### src/rtl/bus_pkg.sv
// Shared definitions for the system bus address decoder: state codes,
// default geometry and the default slave region map.
package bus_pkg;

  localparam logic [1:0] IDLE   = 2'd0;
  localparam logic [1:0] ACTIVE = 2'd1;
  localparam logic [1:0] ERR    = 2'd2;
  localparam logic [1:0] WAIT   = 2'd3;

  localparam int DEF_AW = 8;
  localparam int DEF_NS = 5;

  typedef struct packed {
    logic [DEF_AW-1:0] base;
    logic [DEF_AW-1:0] limit;
  } region_t;

  // Half-open windows [base, limit), listed in slave index order 0..4
  localparam region_t DMAC  = '{base: 8'h00, limit: 8'h10};
  localparam region_t MUL   = '{base: 8'h10, limit: 8'h20};
  localparam region_t RAM_A = '{base: 8'h20, limit: 8'h40};
  localparam region_t RAM_B = '{base: 8'h40, limit: 8'h60};
  localparam region_t RAM_R = '{base: 8'h60, limit: 8'h80};

  localparam logic [DEF_NS*DEF_AW-1:0] DEF_BASE =
    {RAM_R.base, RAM_B.base, RAM_A.base, MUL.base, DMAC.base};
  localparam logic [DEF_NS*DEF_AW-1:0] DEF_LIMIT =
    {RAM_R.limit, RAM_B.limit, RAM_A.limit, MUL.limit, DMAC.limit};

endpackage

### src/rtl/bus_region_match.sv
// Combinational window match: per-slave hit vector, lowest-index one-hot
// winner and a miss flag.
module bus_region_match
  import bus_pkg::*;
#(
  parameter int                 AW    = DEF_AW,
  parameter int                 NS    = DEF_NS,
  parameter logic [NS*AW-1:0]   BASE  = DEF_BASE,
  parameter logic [NS*AW-1:0]   LIMIT = DEF_LIMIT
) (
  input  logic [AW-1:0] address,
  output logic [NS-1:0] hit,
  output logic [NS-1:0] sel,
  output logic          miss
);

  for (genvar i = 0; i < NS; i++) begin : g_win
    logic [AW-1:0] win_base;
    logic [AW-1:0] win_limit;
    assign win_base  = BASE[i*AW +: AW];
    assign win_limit = LIMIT[i*AW +: AW];
    // An empty or inverted window can never hit
    assign hit[i] = (win_base < win_limit) && !(address < win_base) &&
                    (address < win_limit);
  end

  // Isolating the lowest set bit gives the priority winner directly
  assign sel  = hit & (~hit + NS'(1));
  assign miss = ~|hit;

endmodule

### src/rtl/bus_addr_dec.sv
// Registered slave-select decoder with decode-error pulse, error address
// capture and saturating miss counter.
//
// state  | meaning
// IDLE   | sampling m_req/m_address, s_sel = 0
// ACTIVE | slave selected, s_sel held until m_req falls
// ERR    | one-cycle decode error, error registers update on exit
// WAIT   | rest of an unmapped transaction, waiting for m_req low
module bus_addr_dec
  import bus_pkg::*;
#(
  parameter int                 AW    = DEF_AW,
  parameter int                 NS    = DEF_NS,
  parameter logic [NS*AW-1:0]   BASE  = DEF_BASE,
  parameter logic [NS*AW-1:0]   LIMIT = DEF_LIMIT,
  parameter int                 CW    = 8
) (
  input  logic          clk,
  input  logic          reset_n,
  input  logic          m_req,
  input  logic [AW-1:0] m_address,
  input  logic          err_clr,
  output logic [NS-1:0] s_sel,
  output logic          dec_err,
  output logic          dec_busy,
  output logic [AW-1:0] err_addr,
  output logic [CW-1:0] err_cnt
);

  logic [1:0]    state;
  logic [AW-1:0] cap_addr;
  logic [NS-1:0] match_hit;
  logic [NS-1:0] match_sel;
  logic          match_miss;

  bus_region_match #(
    .AW    (AW),
    .NS    (NS),
    .BASE  (BASE),
    .LIMIT (LIMIT)
  ) u_match (
    .address (m_address),
    .hit     (match_hit),
    .sel     (match_sel),
    .miss    (match_miss)
  );

  always_ff @(posedge clk or negedge reset_n) begin
    if (!reset_n) begin
      state    <= IDLE;
      s_sel    <= '0;
      cap_addr <= '0;
    end else begin
      case (state)
        IDLE: begin
          if (m_req) begin
            cap_addr <= m_address;
            if (match_miss) begin
              state <= ERR;
            end else begin
              state <= ACTIVE;
              s_sel <= match_sel;
            end
          end
        end
        ACTIVE: begin
          if (!m_req) begin
            state <= IDLE;
            s_sel <= '0;
          end
        end
        ERR:     state <= m_req ? WAIT : IDLE;
        WAIT:    if (!m_req) state <= IDLE;
        default: begin
          state <= IDLE;
          s_sel <= '0;
        end
      endcase
    end
  end

  // Clear wins over a simultaneous error update
  always_ff @(posedge clk or negedge reset_n) begin
    if (!reset_n) begin
      err_addr <= '0;
      err_cnt  <= '0;
    end else if (err_clr) begin
      err_addr <= '0;
      err_cnt  <= '0;
    end else if (state == ERR) begin
      err_addr <= cap_addr;
      if (err_cnt != '1) err_cnt <= err_cnt + CW'(1);
    end
  end

  assign dec_err  = (state == ERR);
  assign dec_busy = (state != IDLE);

  logic unused_hit;
  assign unused_hit = ^match_hit;

endmodule

### config.mk
export PLATFORM = asap7
export DESIGN_NAME = bus_addr_dec
export DESIGN_NICKNAME = d
export VERILOG_FILES = /design/src/rtl/bus_pkg.sv /design/src/rtl/bus_region_match.sv /design/src/rtl/bus_addr_dec.sv
export SDC_FILE = /design/constraint.sdc
export NUM_CORES = 1
export LEC_CHECK = 0
export ABC_CLOCK_PERIOD_IN_PS = 400
export BUFFER_PORTS_ARGS = -buffer_cell BUFx2_ASAP7_75t_R
export CORE_UTILIZATION = 50
export CORNER = TC
export CTS_BUF_LIST = BUFx8_ASAP7_75t_R
export DETAILED_ROUTE_END_ITERATION = 16
export HOLD_SLACK_MARGIN = 2.0
export PLACE_DENSITY = 0.75
export SYNTH_ARGS = -nofsm -noshare
export SYNTH_HDL_FRONTEND = slang
export SYNTH_SLANG_ARGS = --single-unit
### constraint.sdc
# times in ps, capacitances in fF
create_clock -name clk -period 400 [get_ports clk]
set_input_delay 60 -clock clk [delete_from_list [all_inputs] [get_ports clk]]
set_output_delay 60 -clock clk [all_outputs]
set_load 5 [all_outputs]
==> flow_summary.json, run 1 <==
{
  "setup-tns-final_ps": 0,
  "skew_ps": 1.85,
  "crit_fanout": 9,
  "drt_iter0_drc": 38,
  "netlist_instances": 149,
  "required_ps": 340,
  "grt_start_max_net_pins": 32,
  "viasPerCell": 5.61,
  "min_period_over_period": 0.789,
  "cp.arrival_ps": 255,
  "start_kind": "register",
  "postCtsSetupRepairBufs": 0,
  "numPortBuffers": 34,
  "max_slew.worst_pin.slew_ps": 149,
  "clock-sinks": 31,
  "critPathBufInv": 3,
  "p_per_area_nw_per_um2": 7620,
  "grt.total_usage": 0.0649,
  "m4_length_um": 36,
  "synth.avg_cell_area_um2": 0.146,
  "p_leak_uw": 0.0184,
  "outcome": "finished clean",
  "end_kind": "output port",
  "post-route-min-period_ps": 315,
  "rows": 24,
  "vias": 1476,
  "die_w_um": 8.59,
  "drive_above_1_share": 0.274,
  "drt.antenna.violating_nets": 0,
  "synth_top_area_share": 0.542,
  "netlist_area_um2": 21.7,
  "dr.pass1.iters": 3,
  "cts_hold_buffers": 0,
  "fmax_mhz": 3170,
  "rsz0062_at_grt": "false",
  "start_util": 0.512,
  "finalWirelength_um": 370,
  "synth_area_leader_cell": "DFFASRHQNx1",
  "slew_viol_final": 0,
  "core_um2": 42.3,
  "cts_buffers": 5,
  "diodes": 0,
  "wl_m3_um": 178,
  "path_common_cell": "INVx1",
  "gp_congestion": 0.509,
  "grt_pass1_wl_um": 617,
  "yosysSeqAreaShare": 0.542,
  "setup_viol": 0,
  "clock-root-buffer": "BUFx8",
  "cp_cell_sequence": "INVx1 > NAND2x1 > INVx1 > BUFx2",
  "critPathKind": "reg2out",
  "critPathMaxStageDelay_ps": 87,
  "die-height_um": 8.59,
  "vdd_ir_drop_max_mv": 1.72,
  "slowest_stage": "DFFASRHQNx1",
  "clk_pin_slew_worst_paths_ps": 14,
  "grt_pass1_vias": 1388,
  "io_pins": 35,
  "hold_path.class": "in2reg",
  "crit_family": "buffers and inverters",
  "slew_headroom": 0.533,
  "wl_per_cell_um": 1.41,
  "final_hold_viol_count": 0,
  "worstSkewPairLatency_ps": 46,
  "drv_cap": 0,
  "area_growth_pct": 27.7,
  "hold_slack_ps": 33.5,
  "ys_warn_count": 1,
  "drcViolationCount": 0,
  "cts_buffer_depth": 2,
  "synth_area_leaders": "DFFASRHQNx1, AO21x1, INVx1",
  "hpwl_um": 288,
  "wl_m2_um": 140,
  "grt_overflow_total": 0,
  "fin_nets": 226,
  "cts_resized": 0,
  "h-tree-depth": 2,
  "cts_tree": "built",
  "die_area_um2": 73.7,
  "ys_ff_latch": 31,
  "ys_types": 23
}
-- cell usage after synthesis (all sizes together) --
master	number
AND2	2
AND3	5
AND4	4
AND5	1
AO21	17
AO32	1
AOI211	3
BUF	7
DFFASRHQN	31
INV	29
NAND2	12
NAND3	1
NOR2	14
OA21	2
OA211	10
OAI21	2
OR2	1
OR3	2
OR4	2
OR5	2
TIEHI	1
-- stage by stage --
stage	cell area [um2]	util	setup WS [ps]	std cells	power [uW]
detailed placement	26.4	0.623	128	255	119
floorplan	23.0	-	154	179	110
finish	27.7	0.654	84.5	263	211
global placement	26.4	0.623	135	255	119
CTS	27.7	0.654	83.4	263	212
global route	27.7	0.654	72.6	263	217
-- cell families (layout without fill, tap and decap cells) --
family                 count (synthesis)  in the layout  synth area share
AO/OA/AOI/OAI                         35             35             0.172
buffers and inverters                 36             72            0.0853
other                                  1             31           0.00202
AND/OR/NAND/NOR                       46             46             0.199
flip-flops                            31             31             0.542
-- per-layer routing --
metal,vias up,GRT usage,share of wire
M2,792,0.135,0.38
M6,0,0,0
M7,-,0,0
M1,587,-,-
M3,76,0.123,0.48
M4,21,0.0346,0.097
M5,0,0.0259,0.041
-- cells in the final DEF, fill, tap and decap left out, drive strengths merged --
master	count
OAI21	2
AO32	1
OR2	1
AND5	1
AOI211	3
OA21	2
AND3	5
AND2	2
DFFASRHQN	31
INV	30
BUF	42
NAND2	12
NOR2	14
TIEHI	31
AO21	17
OA211	10
OR4	2
AND4	4
NAND3	1
OR3	2
OR5	2
-- sequential cells by signal, indices dropped and copies added, names as in the netlist --
| register | flops |
|---|---|
| s_sel | 5 |
| cap_addr | 8 |
| state | 2 |
| err_addr | 8 |
| err_cnt | 8 |
-- final timing paths --
kind                       startpoint           to  slack, ps  depth (start not counted)
min in group asynchronous     reset_n   err_cnt[2]         35                          1
setup reg to reg             state[1]  err_addr[1]        123                          6
setup / recovery             state[1]      dec_err         85                          4
hold / removal                err_clr   err_cnt[3]         34                          2
max in group asynchronous     reset_n     s_sel[4]        339                          1
hold reg to reg              s_sel[4]     s_sel[4]         70                          2
-- power breakdown --
group	switching, uW	internal, uW
registers	6.76	72.2
logic	23.9	15.1
clock network	32.9	60.2
-- final cells by class --
class | count | area, um2
Clock buffer | 7 | 1.22
Clock inverter | 1 | 0.0875
Fill cell | 233 | 14.6
Inverter | 29 | 1.27
Multi-Input combinational cell | 81 | 8.05
Sequential cell | 31 | 11.8
Tap cell | 48 | 1.40
Tie cell | 31 | 1.36
Timing Repair Buffer | 35 | 2.57
No activity file was read; power rests on OpenSTA's default activity.
==> inputs of run 2 (changes only) <==
--- a/config.mk
+++ b/config.mk
@@ -5,14 +5,14 @@
 export SDC_FILE = /design/constraint.sdc
 export NUM_CORES = 1
 export LEC_CHECK = 0
-export ABC_CLOCK_PERIOD_IN_PS = 400
+export ABC_CLOCK_PERIOD_IN_PS = 270
 export BUFFER_PORTS_ARGS = -buffer_cell BUFx2_ASAP7_75t_R
 export CORE_UTILIZATION = 50
 export CORNER = TC
 export CTS_BUF_LIST = BUFx8_ASAP7_75t_R
 export DETAILED_ROUTE_END_ITERATION = 16
 export HOLD_SLACK_MARGIN = 2.0
-export PLACE_DENSITY = 0.75
+export PLACE_DENSITY = 0.78
 export SYNTH_ARGS = -nofsm -noshare
 export SYNTH_HDL_FRONTEND = slang
 export SYNTH_SLANG_ARGS = --single-unit
==> constraint.sdc (replaced) <==
# times in ps, capacitances in fF
create_clock -name clk -period 270 [get_ports clk]
set_input_delay 40.5 -clock clk [delete_from_list [all_inputs] [get_ports clk]]
set_output_delay 40.5 -clock clk [all_outputs]
set_load 5 [all_outputs]
==> run 2 against run 1 <==
- sequential power increased by 46%
- combinational power is 60% higher
- clock skew up 0.12 ps
- register-to-register slack got worse by 98 ps
- global-route usage grew 0.31 points
- count of clock-buffer cells in the layout down 1
- clock power rose by 31%
- design area grew 1.8%
- critical path depth stayed put
- sequential cell count unchanged
- cell count is 2.3% higher
==> flow_summary.json, run 2 (synthesized netlist as in run 1, its figures left out) <==
{
  "mostFrequentLayoutCells": "BUFx2, DFFASRHQNx1, TIEHIx1, INVx1, AO21x1",
  "min_period_over_period": 0.967,
  "finalWirelength_um": 387,
  "die-height_um": 8.59,
  "gp_congestion": 0.506,
  "max_slew.worst_pin.slew_ps": 136,
  "final_common_cell": "BUFx2",
  "h-tree-depth": 2,
  "required_ps": 230,
  "worstSkewPairLatency_ps": 47,
  "n_fill_cell": 225,
  "grt_start_max_net_pins": 32,
  "cp.arrival_ps": 221,
  "grt_pass1_vias": 1430,
  "drt_iter0_drc": 8,
  "outcome": "finished clean",
  "slowest_stage": "DFFASRHQNx1",
  "clk_pin_slew_worst_paths_ps": 13,
  "hold_path_depth": 2,
  "cp_cell_sequence": "NAND2x1 > INVx1 > BUFx5 > BUFx4f",
  "postCtsSetupRepairBufs": 0,
  "drt.antenna.violating_nets": 0,
  "clock-sinks": 31,
  "slew_headroom": 0.576,
  "crit_fanout": 21,
  "critPathMaxStageDelay_ps": 67,
  "wl_m2_um": 144,
  "drive_above_1_share": 0.299,
  "hpwl_um": 296,
  "rsz0062_at_grt": "false",
  "grt.total_usage": 0.0680,
  "grt_overflow_total": 0,
  "die_area_um2": 73.7,
  "hp-start": "err_clr",
  "wl_m3_um": 186,
  "drcViolationCount": 0,
  "fin_nets": 233,
  "start_util": 0.512,
  "cts_buffer_depth": 2,
  "diodes": 0,
  "reg_top3": "cap_addr x8, err_addr x8, err_cnt x8",
  "post-place-cells": 262,
  "io_pins": 35,
  "min_to": "err_cnt[3]",
  "skew_ps": 1.97,
  "vias": 1612,
  "dr.pass1.iters": 2,
  "worstReg2RegEnd": "err_cnt[6]",
  "cts_tree": "built",
  "rows": 24,
  "die_w_um": 8.59,
  "vdd_ir_drop_max_mv": 2.77,
  "reg2reg_slack_ps": 25,
  "end_kind": "output port",
  "fin_util": 0.666,
  "p_leak_uw": 0.0195,
  "final_cells": 269,
  "wl_per_cell_um": 1.44,
  "setup-tns-final_ps": 0,
  "crit_family": "buffers and inverters",
  "hold_path.class": "in2reg",
  "critPathBufInv": 3,
  "p_per_area_nw_per_um2": 10600,
  "fmax_mhz": 3830,
  "grt_pass1_wl_um": 650,
  "cts_buffers": 5,
  "slew_viol_final": 0,
  "area_growth_pct": 30.0,
  "r2r_start": "err_cnt[1]",
  "m4_length_um": 37,
  "r2r_cells": 4,
  "core_um2": 42.3,
  "viasPerCell": 5.99,
  "drv_cap": 0,
  "critPathKind": "reg2out",
  "start_kind": "register",
  "post-route-min-period_ps": 261,
  "clock-root-buffer": "BUFx8",
  "final_hold_viol_count": 0,
  "numPortBuffers": 34,
  "setup_viol": 0
}
run 2: cell type report:
cell class	instances	area [um2]	area share
Multi-Input combinational cell	81	8.05	0.285
Inverter	29	1.28	0.0455
Clock buffer	6	1.05	0.0372
Tap cell	48	1.40	0.0496
Timing Repair Buffer	42	3.25	0.115
Clock inverter	1	0.0583	0.00207
Tie cell	31	1.36	0.0481
Sequential cell	31	11.8	0.417
run 2: per-layer routing:
metal  part of all wire  vias to the layer above  GRT usage
M1                    -                      600          -
M4                0.096                       24     0.0335
M5                0.052                        0     0.0322
M7                    0                        -          0
M6                    0                        0          0
M2                 0.37                      884      0.141
M3                 0.48                      104      0.128
run 2: worst max-delay path by stage:
stage,to,slack [ps],cells past startpoint,from
after detailed placement,err_cnt[6],27,4,err_cnt[1]
final,dec_err,9,4,state[0]
after CTS,dec_err,2,5,state[1]
after global placement,err_cnt[6],33,4,err_cnt[1]
after global routing,dec_err,1,5,state[1]
after floorplan,err_cnt[6],24,4,err_cnt[3]
run 2: worst reg2reg max path, stage delays in order, from the launching register on:
cell and delay, ps:
DFFASRHQNx1 71, OR5x1 58, OR4x1 53, NAND2x1 16
AND3x2 30
run 2: metrics by stage:
stage | hold slack [ps] | total power, uW | cell area, um2 | setup WS [ps]
global placement | 63.7 | 178 | 27.0 | 33.2
CTS | 12.5 | 301 | 28.2 | 2.31
finish | 12.8 | 300 | 28.2 | 8.86
detailed placement | 62.9 | 179 | 27.0 | 27.0
floorplan | 19.3 | 162 | 23.0 | 23.7
global route | 12.6 | 309 | 28.2 | 1.14
run 2: power breakdown:
group	leakage (uW)	total (uW)	internal [uW]	switching, uW
sequential	0.00476	115	107	8.34
clock	0.00148	122	76.0	45.8
combinational	0.0132	62.5	24.5	38.0
total	0.0195	300	208	92.1
run 2: what timing repair did:
item | in CTS | in global routing
setup endpoints to repair | 1 | 1
hold buffers | 0 | 0
gates resized for setup | 2 | 3
==> inputs of run 3 (changes only) <==
--- a/config.mk
+++ b/config.mk
@@ -7,12 +7,11 @@
 export LEC_CHECK = 0
 export ABC_CLOCK_PERIOD_IN_PS = 270
 export BUFFER_PORTS_ARGS = -buffer_cell BUFx2_ASAP7_75t_R
-export CORE_UTILIZATION = 50
+export CORE_UTILIZATION = 49
 export CORNER = TC
-export CTS_BUF_LIST = BUFx8_ASAP7_75t_R
 export DETAILED_ROUTE_END_ITERATION = 16
 export HOLD_SLACK_MARGIN = 2.0
-export PLACE_DENSITY = 0.78
+export PLACE_DENSITY = 0.76
 export SYNTH_ARGS = -nofsm -noshare
 export SYNTH_HDL_FRONTEND = slang
 export SYNTH_SLANG_ARGS = --single-unit
==> run 3 against run 2 <==
- register-to-register slack about the same
- combinational power up 3.5%
- sequential power about the same
- clock power shrank 30%
- count of clock-buffer cells in the layout rose by 2
- first-iteration DRC count up 88%
==> flow_summary.json, run 3 (synthesized netlist as in run 1, its figures left out) <==
{
  "max_slew.worst_pin.slew_ps": 132,
  "setup-tns-final_ps": 0,
  "power_frac_seq": 0.432,
  "clock-root-buffer": "BUFx2",
  "grt_start_max_net_pins": 32,
  "clk_pin_slew_worst_paths_ps": 28,
  "io_pins": 35,
  "cts_buffer_depth": 2,
  "vdd_ir_drop_max_mv": 2.15,
  "drcViolationCount": 0,
  "die_area_um2": 74.9,
  "reg2reg_slack_ps": 25,
  "p_sw_uw": 91.5,
  "n_fill_cell": 246,
  "cts_tree": "built",
  "slew_headroom": 0.586,
  "cts_buffers": 5,
  "setup_viol": 0,
  "outcome": "finished clean",
  "slew_viol_final": 0,
  "swShare": 0.346,
  "place_area_um2": 27.0,
  "dr.pass1.iters": 3,
  "mostFrequentLayoutCells": "BUFx2, DFFASRHQNx1, TIEHIx1, INVx1, AO21x1",
  "fin_area_um2": 28.2,
  "core_um2": 42.7,
  "hp-start": "err_clr",
  "finalWirelength_um": 409,
  "hold_path_depth": 2,
  "p_comb_frac": 0.244,
  "drv_cap": 0,
  "final_hold_viol_count": 0,
  "drt.antenna.violating_nets": 0,
  "drive_above_1_share": 0.323,
  "fmax_mhz": 3900,
  "p_int_uw": 173,
  "grt.total_usage": 0.0704,
  "hold_path.class": "in2reg",
  "fin_nets": 237,
  "end_kind": "output port",
  "vias": 1579,
  "viasPerCell": 5.76,
  "reg_top3": "cap_addr x8, err_addr x8, err_cnt x8",
  "skew_ps": 3.52,
  "wl_per_cell_um": 1.49,
  "p_leak_uw": 0.0193,
  "final_common_cell": "BUFx2",
  "critPathKind": "reg2out",
  "diodes": 0,
  "die-height_um": 8.65,
  "start_kind": "register",
  "rsz0062_at_grt": "false",
  "clock-sinks": 31,
  "worstReg2RegEnd": "err_cnt[4]",
  "numPortBuffers": 34,
  "p_clk_frac": 0.323,
  "crit_fanout": 11,
  "h-tree-depth": 2,
  "drt_iter0_drc": 15,
  "r2r_start": "state[1]",
  "start_util": 0.508,
  "p_total_uw": 265,
  "rows": 24,
  "p_per_area_nw_per_um2": 9380,
  "min_to": "err_cnt[3]",
  "area_growth_pct": 30.0,
  "grt_pass1_vias": 1501,
  "r2r_cells": 5,
  "worstSkewPairLatency_ps": 50,
  "postLayoutSetupSlackWorst_ps": 13.5,
  "min_period_over_period": 0.950,
  "hold_slack_ps": 5.28,
  "die_w_um": 8.65,
  "grt_overflow_total": 0,
  "grt_pass1_wl_um": 670,
  "gp_congestion": 0.492,
  "required_ps": 230,
  "cp.arrival_ps": 216,
  "dpl_worst_slack_ps": 28.3,
  "hpwl_um": 311,
  "post-route-min-period_ps": 257
}
## run 3: cell count changes in the layout (fill, tap and decap cells not counted), sizes merged
cell and delta:
BUF +6, INV -1
## run 3: worst max-delay path: stages, from the launching register on
cell	delay, ps
DFFASRHQNx1	68
INVx2	20
NAND2x2	13
INVx2	12
BUFx6f	24
BUFx4f	25
## run 3: worst max path at each step
stage | from | end | slack [ps] | depth (start not counted)
3_5_place_dp | err_cnt[1] | err_cnt[6] | 28 | 4
3_3_place_gp | err_cnt[1] | err_cnt[6] | 33 | 4
4_1_cts | state[1] | dec_err | 5 | 5
5_1_grt | state[1] | dec_err | 3 | 5
6_report | state[1] | dec_err | 13 | 5
2_1_floorplan | err_cnt[3] | err_cnt[6] | 24 | 4
## run 3: cell type report
cell class	instances	area [um2]	area share
multi-input combinational	81	8.11	0.287
tap	48	1.40	0.0496
sequential	31	11.8	0.417
clock buffer	8	0.714	0.0253
tie	31	1.36	0.0481
timing repair buffer	46	3.59	0.127
inverter	29	1.30	0.0460
## run 3: timing repair
| item | in CTS | in global routing |
|---|---|---|
| endpoints found under the hold margin | 0 | 2 |
| setup buffers | 1 | 0 |
| endpoints found under the setup margin | 1 | 1 |
| hold buffers | 0 | 2 |
| gates resized for setup | 6 | 2 |
| cloned | 0 | 1 |
## run 3: per-stage QoR
stage | utilization | instances
2_1_floorplan | - | 179
3_3_place_gp | 0.633 | 262
3_5_place_dp | 0.633 | 262
4_1_cts | 0.654 | 271
5_1_grt | 0.661 | 274
6_report | 0.661 | 274
## run 3: power by group through the flow
stage	Clock [uW]	Combinational (uW)	Sequential, uW
5_1_grt	91.3	67.8	115
4_1_cts	86.0	63.7	114
2_1_floorplan	0	46.2	116
3_3_place_gp	0	61.3	117
6_report	85.5	64.7	114
3_5_place_dp	0	62.2	117
## run 3: layer usage
| metal | wire length (um) | track usage |
|---|---|---|
| M7 | 0 | 0 |
| M6 | 0 | 0 |
| M5 | 15 | 0.0222 |
| M4 | 41 | 0.0370 |
| M3 | 205 | 0.145 |
| M2 | 146 | 0.140 |
